$ cat src/rtl/instruction_fetch.sv
// Instruction fetch stage: PC register, next-PC selection and the IF/ID pipeline register.
// Handles stall, branch/jump redirect with a one-bubble squash, and a count of delivered instructions.
module instruction_fetch #(
  parameter logic [31:0] RESET_PC = 32'h0000_0000,
  parameter logic [31:0] NOP_WORD = 32'h0000_0000
) (
  input  logic        clk,
  input  logic        reset,
  input  logic        stall,
  input  logic        branch_taken,
  input  logic [15:0] branch_offset,
  input  logic        jump,
  input  logic [25:0] jump_index,
  output logic [31:0] PC_address,
  input  logic [31:0] instruction,
  output logic [31:0] if_id_instruction,
  output logic [31:0] if_id_pc_plus4,
  output logic        if_id_valid,
  output logic [31:0] fetch_count
);

  logic [31:0] pc_q, pc_d;
  logic [31:0] if_id_instruction_q, if_id_instruction_d;
  logic [31:0] if_id_pc_plus4_q, if_id_pc_plus4_d;
  logic        if_id_valid_q, if_id_valid_d;
  logic [31:0] fetch_count_q, fetch_count_d;

  logic [31:0] pc_plus4;
  logic [31:0] branch_target;
  logic [31:0] jump_target;
  logic        redirect;

  // A redirect only makes sense for a real instruction sitting in IF/ID; jump outranks branch.
  always_comb begin
    pc_plus4      = pc_q + 32'd4;
    branch_target = if_id_pc_plus4_q + {{14{branch_offset[15]}}, branch_offset, 2'b00};
    jump_target   = {if_id_pc_plus4_q[31:28], jump_index, 2'b00};
    redirect      = !stall && if_id_valid_q && (jump || branch_taken);

    pc_d                = pc_q;
    if_id_instruction_d = if_id_instruction_q;
    if_id_pc_plus4_d    = if_id_pc_plus4_q;
    if_id_valid_d       = if_id_valid_q;
    fetch_count_d       = fetch_count_q;

    if (stall) begin
      pc_d = pc_q;
    end else if (redirect) begin
      pc_d                = jump ? jump_target : branch_target;
      if_id_instruction_d = NOP_WORD;
      if_id_pc_plus4_d    = 32'd0;
      if_id_valid_d       = 1'b0;
    end else begin
      pc_d                = pc_plus4;
      if_id_instruction_d = instruction;
      if_id_pc_plus4_d    = pc_plus4;
      if_id_valid_d       = 1'b1;
      fetch_count_d       = fetch_count_q + 32'd1;
    end
  end

  always_ff @(posedge clk) begin
    if (reset) begin
      pc_q                <= RESET_PC;
      if_id_instruction_q <= NOP_WORD;
      if_id_pc_plus4_q    <= 32'd0;
      if_id_valid_q       <= 1'b0;
      fetch_count_q       <= 32'd0;
    end else begin
      pc_q                <= pc_d;
      if_id_instruction_q <= if_id_instruction_d;
      if_id_pc_plus4_q    <= if_id_pc_plus4_d;
      if_id_valid_q       <= if_id_valid_d;
      fetch_count_q       <= fetch_count_d;
    end
  end

  assign PC_address        = pc_q;
  assign if_id_instruction = if_id_instruction_q;
  assign if_id_pc_plus4    = if_id_pc_plus4_q;
  assign if_id_valid       = if_id_valid_q;
  assign fetch_count       = fetch_count_q;

endmodule

$ cat config.mk
export PLATFORM = ihp-sg13g2
export DESIGN_NAME = instruction_fetch
export DESIGN_NICKNAME = d
export VERILOG_FILES = /design/src/rtl/instruction_fetch.sv
export SDC_FILE = /design/constraint.sdc
export NUM_CORES = 1
export LEC_CHECK = 0
export BUFFER_PORTS_ARGS = -buffer_cell sg13g2_buf_2
export CAP_MARGIN = 30
export CORE_MARGIN = 25
export CORE_UTILIZATION = 45
export CTS_BUF_LIST = sg13g2_buf_16
export DETAILED_ROUTE_END_ITERATION = 7
export GPL_TIMING_DRIVEN = 0
export PLACE_DENSITY = 0.75
export SYNTH_ARGS = -nofsm -noshare
export SYNTH_HDL_FRONTEND = slang
export SYNTH_SLANG_ARGS = --single-unit
$ cat constraint.sdc
create_clock -name clk -period 4.1 [get_ports clk]
set_clock_uncertainty 0.05 [all_clocks]
set_input_delay 0.41 -clock clk [delete_from_list [all_inputs] [get_ports clk]]
set_output_delay 0.41 -clock clk [all_outputs]
set_load 0.01 [all_outputs]
Yosys cells after proc, flatten, opt, wreduce, memory -nomap -nowiden:

Cells that the tools add are included.

* add/subtract/negate cells: 3
* multiplexer cells: 5
* bitwise logic cells: 2
* reductions and logical operators: 5

Operators with widths (count)
* two-way mux 32 bit: 4
* adder 32 x 1 -> 32 bit, second input constant: 1
* adder 32 x 3 -> 32 bit, second input constant: 1
* adder 32 bit: 1
* logical AND 1 bit: 2
* NOT 1 bit: 2
* AND reduction 2 bit: 1
* logical NOT 1 bit: 1
* logical OR 1 bit: 1
* two-way mux 1 bit: 1

* register bits after elaboration: 129
* logic and storage cells: 20

Depth between registers and ports, before layout:

Gate-level depths: netlist (run 1).

* word-level depth: 5
* mapped depth: 14
* gate-level depth less buffers: 9

Worst setup path before layout (run 1):

No wires, ideal clock.

* kind: input to register
* from: input port jump
* to: register fetch_count_q[31] (netlist: fetch_count[31])
* library setup time: 0.122 ns
* arrival: 2.064 ns
* path slack: 1.864 ns
* stages on the path: 14
* buffers on the path: 5
* cells stage by stage: buf_8 -> o21ai_1 -> buf_4 -> and4_1 -> buf_2 -> and4_2 -> nand3_1 -> buf_4 -> or3_1 -> buf_4 -> nor4_2 -> nand4_1 -> xor2_1 -> nor2_1

* cells in the longest elaborated chain, start to end: 4

Ends and longest elaborated chain
* from (decl): RTL line 12 `input logic jump,`
* logical OR 1 bit: RTL line 38 `redirect = !stall && if_id_valid_q && (jump || branch_taken);`
* logical AND 1 bit: RTL line 38
* NOT 1 bit (no source line)
* AND reduction 2 bit (no source line)
* to (signal assigned): RTL line 74 `fetch_count_q <= fetch_count_d;`
* to (decl): RTL line 26 `logic [31:0] fetch_count_q, fetch_count_d;`

Every way passes these cells.
A chain may end at the register's enable or synchronous reset.

Worst setup path in the final report (run 1):

Ends and elaborated chain as after synthesis.

==> results.ini, run 1 <==
[status]
run_status=finished, violations left
violations=max-fanout violations

[cts]
tritoncts_clock_tree=built
cts.repair_timing.setup_buffer_count=0
cts_htree_levels=5
numClockSinks=129
clock_transition_at_the_registers_of_the_reported_paths_ps=20
postCtsHoldBufs=0
cell_at_the_root_of_the_clock_tree=sg13g2_buf_16
cts_inserted_buffers=49
bufs_on_longest_clock_path=3
insertion_delay_ps=290
cts_repair_resize_count=0

[power_and_ir_drop]
max-vdd-ir-drop_uv=4090
power.density_mw_per_mm2=215
p_leak_nw=918
report.power.total_mw=4.42

[worst_setup_path]
critPathKind=in2reg
critPathMaxFanout=8
worst_ep_required_time_ps=4210
critical_path.cell_chain=buf_8 > buf_1 > o21ai_1 > buf_4 > buf_1 > and4_1 > buf_2 > and4_2 > nand3_1 > buf_4 > or3_1 > buf_4 > nor4_2 > nand4_1 > xor2_1 > nor2_1
critPathSlowestCell=sg13g2_nor4_2
worstPathBufferInverterCount=7
worstSetupPathDepth=16
crit_path_start_kind=primary input
worstRegToRegCells=11
cp_common_cell=sg13g2_buf_4
end_kind=flop
critPathTopFamily=simple AND/OR/NAND/NOR gates
crit_arrival_ps=2710
cpPeakStageDelay_ps=240

[routing]
dr.pass1.iters=4
detail_route.drc_violations=0
drt.antenna.violating_nets=0
routed_wl_mm=44.8
avgViaCountPerCell=5.88
via_count=8787
metal4_length_mm=2.51
drt-initial-drc-count=574
routedLengthmetal2_mm=21.5
route.detailed.wl_per_inst_um=30.0
metal3_length_mm=20.7

[floorplanning]
die-height_um=233
core_area_sq_mm=0.0332
chipWidth_um=233
well_tap_count=0
fp.dieArea_sq_mm=0.0545
initial_utilization_pct=45.7
io-pin-count=208
std_cell_rows=48

[synthesis]
synth_cells=1057
synthDistinctLibCells=33
synth_area_per_cell_sq_um=14.3
synth_xor_xnor_area_share_pct=8.91
dominantRegCellSynth=sg13g2_dfrbpq_1
synth_comb_area_leader=simple AND/OR/NAND/NOR gates
synth_top_cell_area_share_pct=41.7
ys_ff_latch=129
synth.cell_area_sq_mm=0.0152
synth_warnings=1
synth.yosys.seq_area_share_pct=41.7
post_synth_and_or_nand_nor_area_fraction_pct=26.1
synth.area.top_cells=sg13g2_dfrbpq_1 (42%), sg13g2_nor2_1 (7.3%), sg13g2_xnor2_1 (5.0%)
synth-compound-area-share_pct=16.1
largest_area_contributor_in_the_synthesized_netlist=sg13g2_dfrbpq_1
mux_cell_area_share_after_synthesis_pct=1.20

[cells_and_area]
layout.cell_area.non_filler_sq_mm=0.0206
final_layout_size_suffix_gt1_share_pct=17.6
sequential_cell_area_sq_mm=0.00632
multi_input_comb_area_sq_mm=0.00794
antenna_fix_cells=0
leading_cell_types_in_the_layout_fill_and_taps_excluded=sg13g2_buf_2 (207), sg13g2_nor2_1 (152), sg13g2_buf_1 (141)
fin_cells=1494
layout-area-overhead-vs-synth_pct=35.6
finalNetCount=1574
fillers=1796
mostFrequentLayoutCell=sg13g2_buf_2

[place]
place.port_buffers=201
gp_congestion=0.566
detailed_placement_wirelength_estimate_mm=36.0
dp.cells=1444
detailed_place.area_sq_mm=0.0183

[min_path]
worstHoldPathCells=2
worst_hold_path_type=reg2reg

[sta]
report.final.setup_viol=0
drv_slew=0
maxSlewHeadroom_pct=83.8
fin_setup_tns_ps=0
fmaxAchievable_mhz=384
fin_crit_sh_pct=63.5
tightestPinTransition_ps=406
finalHoldViolations=0
fin_crit_ps=2600
fanout_violations=1
rsz_0062_raised_after_global_routing=no

[global_routing]
gr-total-overflow=0
grt.total_usage_pct=10.7
antenna_violations_before_repair=0
grt_max_degree=17
global_route_wire_length_before_repair_mm=65.8
first_global_vias=8889

[job]
max_cap_violations=0

[cells by family (layout without fill, tap and decap cells)]
family                    after synthesis  in the layout
muxes                                  10             10
and+or+nand+nor                       462            462
AOI/OAI and AO/OA                     239            239
xor gates and xnor gates               93             93
other                                   1            129
DFF                                   129            129
buffers and inverters                 123            432
[metal layers]
layer,share of wire [%],global-route usage [%],up-vias
Metal5,0.12,0,-
Metal4,5.6,0.375,7
Metal3,46,17.7,333
Metal2,48,25.7,3989
Metal1,-,-,4458
[per-stage QoR]
| stage | util, % | worst slack, ps | hold WS [ps] |
|---|---|---|---|
| 2_1_floorplan | - | 1860 | 256 |
| 6_report | 61.9 | 1500 | 265 |
| 3_5_place_dp | 55.2 | 1250 | 258 |
| 5_1_grt | 61.9 | 1360 | 287 |
| 4_1_cts | 61.9 | 1480 | 267 |
| 3_3_place_gp | 54.0 | 1650 | 250 |
[worst paths after layout]
check | from | to | slack [ps]
hold / removal | PC_address[1] | PC_address[1] | 260
setup reg to reg | if_id_pc_plus4[3] | PC_address[21] | 1740
setup / recovery | jump | fetch_count[31] | 1500
hold reg to reg | PC_address[1] | PC_address[1] | 260
[cell usage after synthesis (5+ instances only)]
library cell     instances
sg13g2_nand2_1          88
sg13g2_nand3b_1         10
sg13g2_nand3_1          36
sg13g2_o21ai_1          70
sg13g2_a22oi_1          57
sg13g2_xor2_1           41
sg13g2_nor2_1          152
sg13g2_nor3_1           29
sg13g2_inv_1            30
sg13g2_nand4_1          19
sg13g2_or2_1            10
sg13g2_a221oi_1         19
sg13g2_buf_2             6
sg13g2_and2_1           23
sg13g2_or3_1             5
sg13g2_xnor2_1          52
sg13g2_a21o_1           20
sg13g2_a21oi_1          73
sg13g2_buf_1            83
sg13g2_mux2_1           10
sg13g2_and3_1           10
sg13g2_dfrbpq_1        129
sg13g2_nand2b_1         18
sg13g2_and4_1            6
sg13g2_nor2b_1          46
[worst register-to-register path, delay by kind of cell, from the launching register on]
kind	cells	stage delay, ps
and+or+nand+nor	3	450
DFF	1	220
muxes	1	210
AOI/OAI and AO/OA	5	1000
buffers and inverters	2	320
[cell type report]
cell class                      instances  area share, %
Inverter                               30          0.794
Buffer                                 93           3.52
Sequential cell                       129           30.7
Tie cell                              129           4.56
Multi-Input combinational cell        804           38.6
Timing Repair Buffer                  259           10.9
Clock inverter                          1         0.0265
Clock buffer                           49           10.8
[where the power goes]
group	total (mW)	internal (mW)	switching, mW
Combinational	0.318	0.122	0.196
Clock	2.32	1.73	0.593
Sequential	1.78	1.75	0.0217
Total	4.42	3.61	0.811
[state kept, by name (all words and copies together) (netlist names)]
name	flops
if_id_instruction	32
if_id_valid	1
PC_address	32
if_id_pc_plus4	32
fetch_count	32
Power figures use the tool's default switching activity.
==> inputs of run 2 (changes only) <==
- PLACE_DENSITY: 0.75 -> 0.78
- clock period: 4.1 -> 2.2 ns (I/O delays scaled with it)
==> run 2 against run 1 <==
Effect of this change:
- the flow still finishes with violations (max-fanout violations)
- highest routed layer unchanged
- largest power group unchanged
- cell area is 1.2% higher
- sequential cell count stayed put
- worst setup slack worse by 1400 ps
- critical path type is now reg2reg
- largest cell class unchanged
==> results.ini, run 2 (synthesis results as in run 1) <==
[routing]
avgViaCountPerCell=5.97  ; was 5.88
routed_wl_mm=45.4  ; was 44.8 mm
drt-initial-drc-count=678  ; was 574
drt.antenna.violating_nets=0  ; unchanged
route.detailed.wl_per_inst_um=30.0  ; about the same
dr.pass1.iters=5  ; was 4
via_count=9044  ; was 8,787
detail_route.drc_violations=0  ; unchanged

[cts]
clock_transition_at_the_registers_of_the_reported_paths_ps=20  ; about the same
insertion_delay_ps=280  ; was 290 ps
cts_htree_levels=5  ; unchanged
bufs_on_longest_clock_path=3  ; unchanged
tritoncts_clock_tree=built  ; unchanged
cts_inserted_buffers=49  ; unchanged
cell_at_the_root_of_the_clock_tree=sg13g2_buf_16  ; unchanged
numClockSinks=129  ; unchanged

[floorplanning]
core_area_sq_mm=0.0332  ; unchanged
chipWidth_um=233  ; unchanged
io-pin-count=208  ; unchanged
std_cell_rows=48  ; unchanged
well_tap_count=0  ; unchanged
initial_utilization_pct=45.7  ; unchanged
fp.dieArea_sq_mm=0.0545  ; unchanged
die-height_um=233  ; unchanged

[min_path]
min_to=if_id_instruction[20]  ; was PC_address[1]
timing.hold.worst.start=instruction[20]  ; was PC_address[1]
worstHoldPathCells=4  ; was 2
worst_hold_path_type=in2reg  ; was reg2reg

[job]
max_cap_violations=0  ; unchanged

[sta]
finalHoldViolations=0  ; unchanged
tightestPinTransition_ps=446  ; was 406 ps
fanout_violations=1  ; unchanged
fin_crit_ps=2150
drv_slew=0  ; unchanged
postLayoutSetupSlackWorst_ps=45.1  ; was 1500 ps
report.final.setup_viol=0  ; unchanged
maxSlewHeadroom_pct=82.2  ; was 83.8%
fin_crit_sh_pct=97.9
fmaxAchievable_mhz=464

[worst_setup_path]
worst_ep_required_time_ps=2320  ; was 4210 ps
worstRegToRegCells=15  ; was 11
critPathKind=reg2reg  ; was in2reg
timing.rr.start=if_id_valid  ; was if_id_pc_plus4[3]
worst-r2r-setup-slack_ps=50  ; was 1740 ps
critPathMaxFanout=8  ; unchanged
crit_arrival_ps=2270  ; was 2710 ps
crit_path_start_kind=flop  ; was primary input
end_kind=flop  ; unchanged
worst_reg2reg_endpoint=fetch_count[30]  ; was PC_address[21]

[power_and_ir_drop]
power.density_mw_per_mm2=395  ; was 215 mW/mm^2
p_leak_nw=915  ; was 918 nW
report.power.total_mw=8.22  ; was 4.42 mW
max-vdd-ir-drop_uv=20700  ; was 4090 uV

[place]
place.port_buffers=201  ; unchanged
detailed_place.area_sq_mm=0.0183  ; unchanged
detailed_placement_wirelength_estimate_mm=36.1  ; was 36.0 mm
setup_ws_pre_cts_ps=-525  ; was 1250 ps
gp_congestion=0.568  ; was 0.566

[cells_and_area]
leading_cell_types_in_the_layout_fill_and_taps_excluded=sg13g2_buf_2 (213), sg13g2_buf_1 (152), sg13g2_nor2_1 (151)  ; was sg13g2_buf_2 (207), sg13g2_nor2_1 (152), sg13g2_buf_1 (141)
mostFrequentLayoutCell=sg13g2_buf_2  ; unchanged
sequential_cell_area_sq_mm=0.00632  ; about the same
antenna_fix_cells=0  ; unchanged
final_layout_size_suffix_gt1_share_pct=18.5  ; was 17.6%
layout-area-overhead-vs-synth_pct=37.3  ; was 35.6%
multi_input_comb_area_sq_mm=0.00796  ; was 0.00794 sq mm
layout.cell_area.non_filler_sq_mm=0.0208  ; was 0.0206 sq mm
finalNetCount=1595  ; was 1,574
fillers=1746  ; was 1,796

[global_routing]
global_route_wire_length_before_repair_mm=66.0  ; was 65.8 mm
antenna_violations_before_repair=0  ; unchanged
gr-total-overflow=0  ; unchanged
grt.total_usage_pct=10.8  ; was 10.7%
grt_max_degree=17  ; unchanged
first_global_vias=8848  ; was 8,889

[status]
violations=max-fanout violations  ; unchanged
run_status=finished, violations left  ; unchanged

==> run 2: cell types whose count changed in the layout (fill, tap and decap cells not counted), moves of 2 or more <==
cell	change
sg13g2_buf_1	+11
sg13g2_buf_2	+6
sg13g2_buf_8	+3
sg13g2_dfrbpq_1	-2
sg13g2_dfrbpq_2	+2
sg13g2_nand2_1	-2
sg13g2_nand2_2	+2
==> run 2: worst max-delay path by stage <==
stage | start | to | slack, ps
floorplan | jump | fetch_count[31] | 150
global placement | jump | fetch_count[31] | -80
detailed placement | jump | fetch_count[31] | -520
CTS | if_id_pc_plus4[7] | PC_address[24] | 2
global route | if_id_valid | fetch_count[30] | -40
finish | if_id_valid | fetch_count[30] | 50
==> run 2: final cells by class <==
class                           instances  share of cell area (%)
Clock inverter                          1                  0.0262
Inverter                               30                   0.785
Timing Repair Buffer                  281                    11.7
Clock buffer                           49                    10.7
Multi-Input combinational cell        804                    38.3
Tie cell                              129                    4.50
Buffer                                 92                    3.58
Sequential cell                       129                    30.4
==> run 2: metrics by stage <==
stage | cells | hold WS, ps | util [%] | setup TNS (ps)
after floorplan | 1185 | 256 | - | 0
after global placement | 1386 | 246 | 54.0 | -157
after detailed placement | 1444 | 260 | 55.2 | -13580
after CTS | 1501 | 103 | 62.1 | 0
after global routing | 1515 | 112 | 62.7 | -105
final | 1515 | 135 | 62.7 | 0
==> run 2: what timing repair did <==
action / in CTS / in global routing
setup buffers: 7 / 16
gates resized for setup: 5 / 15
pin swaps: 4 / 11
endpoints found under the setup margin: 27 / 41
endpoints found under the hold margin: 0 / 0
hold buffers: 0 / 0
==> run 2: per-layer routing <==
layer / up-vias / track usage [%] / wire, um
Metal3: 417 / 17.7 / 20700
Metal4: 17 / 0.288 / 2790
Metal1: 4507 / - / -
Metal2: 4103 / 25.9 / 21700
Metal5: - / 0 / 161
==> run 2: critical path: stages, from the launching register on <==
cell and delay [ps]:
sg13g2_dfrbpq_2 190, sg13g2_o21ai_1 50, sg13g2_buf_4 120, sg13g2_buf_8 80
sg13g2_and4_1 190, sg13g2_buf_8 90, sg13g2_and4_2 200, sg13g2_nand3_1 110
sg13g2_buf_4 100, sg13g2_or3_1 150, sg13g2_buf_8 90, sg13g2_nor4_2 160
sg13g2_buf_1 130, sg13g2_nand3_1 130, sg13g2_buf_1 100, sg13g2_a21o_1 100
==> run 2: power by group <==
group          internal, mW  switching, mW
clock network          3.22           1.08
registers              3.27         0.0408
logic                 0.233          0.370
total                  6.73           1.49
==> inputs of run 3 (changes only) <==
- PLACE_DENSITY: 0.78 -> 0.71
==> run 3 against run 2 <==
Effect of this change:
- the run still ends with max-fanout violations unresolved
- worst setup slack gained 23 ps
- critical path depth fell by 1
- cell area increased by 0.50%
- non-clock buffer count up 17
- sequential power barely moved
- combinational power grew 1%
- die area did not move
- maximum frequency up 1.1%
- final cell count up 1.1%
- first-iteration DRC count fell by 15%
- global-route usage fell by 0.060 points
- critical endpoint is now PC_address[12]
- largest cell class unchanged
- largest power group unchanged
==> results.ini, run 3 (synthesis results as in run 1) <==
[status]
run_status=finished, violations left  ; unchanged
violations=max-fanout violations  ; unchanged

[worst_setup_path]
crit_arrival_ps=2230  ; was 2270 ps
critical_path.cell_chain=buf_8 > buf_2 > inv_1 > buf_2 > a21oi_1 > buf_1 > buf_1 > buf_1 > buf_1 > buf_1 > buf_2 > nor2_1 > o21ai_1 > a21oi_1  ; was o21ai_1 > buf_4 > buf_8 > and4_1 > buf_8 > and4_2 > nand3_1 > buf_4 > or3_1 > buf_8 > nor4_2 > buf_1 > nand3_1 > buf_1 > a21o_1
cpPeakStageDelay_ps=250  ; was 200 ps
worst_reg2reg_endpoint=fetch_count[28]  ; was fetch_count[30]
crit_path_start_kind=primary input  ; was flop
worst-r2r-setup-slack_ps=90  ; was 50 ps
timing.rr.start=if_id_valid  ; unchanged
critPathTopFamily=buffers and inverters  ; was simple AND/OR/NAND/NOR gates
worstSetupPathDepth=14  ; was 15
critPathKind=in2reg  ; was reg2reg
worst_ep_required_time_ps=2300  ; was 2320 ps
critPathMaxFanout=8  ; unchanged
critPathSlowestCell=sg13g2_buf_1  ; was sg13g2_and4_2
startpoint=jump  ; was if_id_valid
cp_common_cell=sg13g2_buf_1  ; was sg13g2_buf_8
end_kind=flop  ; unchanged
worstPathBufferInverterCount=10  ; was 7
worstRegToRegCells=14  ; was 15

[cells_and_area]
antenna_fix_cells=0  ; unchanged
final_core_utilization_pct=63.0  ; was 62.7%
final_layout_size_suffix_gt1_share_pct=18.5  ; about the same
layout-area-overhead-vs-synth_pct=38.0  ; was 37.3%
fin_cells=1532  ; was 1,515
leading_cell_types_in_the_layout_fill_and_taps_excluded=sg13g2_buf_2 (214), sg13g2_buf_1 (169), sg13g2_nor2_1 (149)  ; was sg13g2_buf_2 (213), sg13g2_buf_1 (152), sg13g2_nor2_1 (151)
finalNetCount=1612  ; was 1,595
layout.cell_area.non_filler_sq_mm=0.0209  ; was 0.0208 sq mm
mostFrequentLayoutCell=sg13g2_buf_2  ; unchanged

[global_routing]
gr-total-overflow=0  ; unchanged
global_route_wire_length_before_repair_mm=65.6  ; was 66.0 mm
first_global_vias=8779  ; was 8,848
grt_max_degree=17  ; unchanged
antenna_violations_before_repair=0  ; unchanged
grt.total_usage_pct=10.7  ; was 10.8%

[floorplanning]
initial_utilization_pct=45.7  ; unchanged
io-pin-count=208  ; unchanged
core_area_sq_mm=0.0332  ; unchanged
std_cell_rows=48  ; unchanged
fp.dieArea_sq_mm=0.0545  ; unchanged
well_tap_count=0  ; unchanged
chipWidth_um=233  ; unchanged
die-height_um=233  ; unchanged

[routing]
drt-initial-drc-count=578  ; was 678
drt.antenna.violating_nets=0  ; unchanged
avgViaCountPerCell=5.86  ; was 5.97
routed_wl_mm=45.3  ; was 45.4 mm
via_count=8971  ; was 9,044
route.detailed.wl_per_inst_um=29.6  ; was 30.0 um
detail_route.drc_violations=0  ; unchanged
dr.pass1.iters=4  ; was 5

[cts]
insertion_delay_ps=290  ; was 280 ps
cts_htree_levels=5  ; unchanged
cts_inserted_buffers=49  ; unchanged
tritoncts_clock_tree=built  ; unchanged
clock_transition_at_the_registers_of_the_reported_paths_ps=20  ; about the same
bufs_on_longest_clock_path=3  ; unchanged
numClockSinks=129  ; unchanged
cell_at_the_root_of_the_clock_tree=sg13g2_buf_16  ; unchanged

[sta]
finalHoldViolations=0  ; unchanged
fanout_violations=1  ; unchanged
fin_setup_tns_ps=0  ; unchanged
maxSlewHeadroom_pct=81.4  ; was 82.2%
drv_slew=0  ; unchanged
fin_crit_ps=2130  ; was 2150 ps
postLayoutSetupSlackWorst_ps=68.5  ; was 45.1 ps
fmaxAchievable_mhz=469  ; was 464 MHz
report.final.setup_viol=0  ; unchanged
rsz_0062_raised_after_global_routing=yes
fin_crit_sh_pct=96.9  ; was 97.9%
finalHoldWorstSlack_ps=128  ; was 135 ps
tightestPinTransition_ps=466  ; was 446 ps

[power_and_ir_drop]
power.density_mw_per_mm2=394  ; was 395 mW/mm^2
max-vdd-ir-drop_uv=19500  ; was 20,700 uV
report.power.total_mw=8.23  ; was 8.22 mW
p_leak_nw=905  ; was 915 nW

[place]
place.port_buffers=201  ; unchanged
gp_congestion=0.571  ; was 0.568
setup_ws_pre_cts_ps=-483  ; was -525 ps
detailed_placement_wirelength_estimate_mm=36.2  ; was 36.1 mm
dp.cells=1444  ; unchanged
detailed_place.area_sq_mm=0.0183  ; unchanged

[min_path]
worst_hold_path_type=in2reg  ; unchanged
min_to=PC_address[11]  ; was if_id_instruction[20]
timing.hold.worst.start=jump_index[9]  ; was instruction[20]
worstHoldPathCells=3  ; was 4

[job]
max_cap_violations=0  ; unchanged

==> run 3: how the worst max path moves through the flow <==
stage                       to
2_1_floorplan  fetch_count[31]
3_3_place_gp   fetch_count[31]
3_5_place_dp   fetch_count[31]
4_1_cts         PC_address[24]
5_1_grt          PC_address[9]
6_report        PC_address[12]
==> run 3: power by group <==
part	switching [mW]	total (mW)	internal [mW]
Clock	1.08	4.31	3.22
Sequential	0.0402	3.31	3.27
Combinational	0.372	0.609	0.237
==> run 3: timing repair <==
action | 4_1_cts | 5_1_grt
setup endpoints to repair | 38 | 41
gates resized for setup | 6 | 14
setup buffers | 7 | 34
hold buffers | 0 | 0
pin swaps | 5 | 13
==> run 3: final cells by class <==
class,count,area (sq um)
buffer,90,702
clock inverter,1,5.44
clock buffer,49,2220
multi-input combinational,804,7970
inverter,30,163
sequential,129,6320
tie,129,936
fill,1759,12300
timing repair buffer,300,2580
==> run 3: worst register-to-register path, stage by stage (launching register included) <==
cell and delay [ps]:
sg13g2_dfrbpq_2 190, sg13g2_o21ai_1 50, sg13g2_buf_4 110, sg13g2_buf_4 120, sg13g2_and4_2 230, sg13g2_and4_2 220
sg13g2_nand3_1 90, sg13g2_buf_4 100, sg13g2_or3_1 150, sg13g2_buf_4 100, sg13g2_nor4_2 210, sg13g2_buf_2 140
sg13g2_nand2_1 70, sg13g2_xor2_1 110, sg13g2_nor2_1 60
==> run 3: routing by layer <==
layer   up-vias  routed length (um)  track usage, %
Metal1     4543                   -               -
Metal2     4064               21900            25.6
Metal3      360               20800            17.6
Metal4        4                2520           0.423
Metal5        -                  38          0.0381
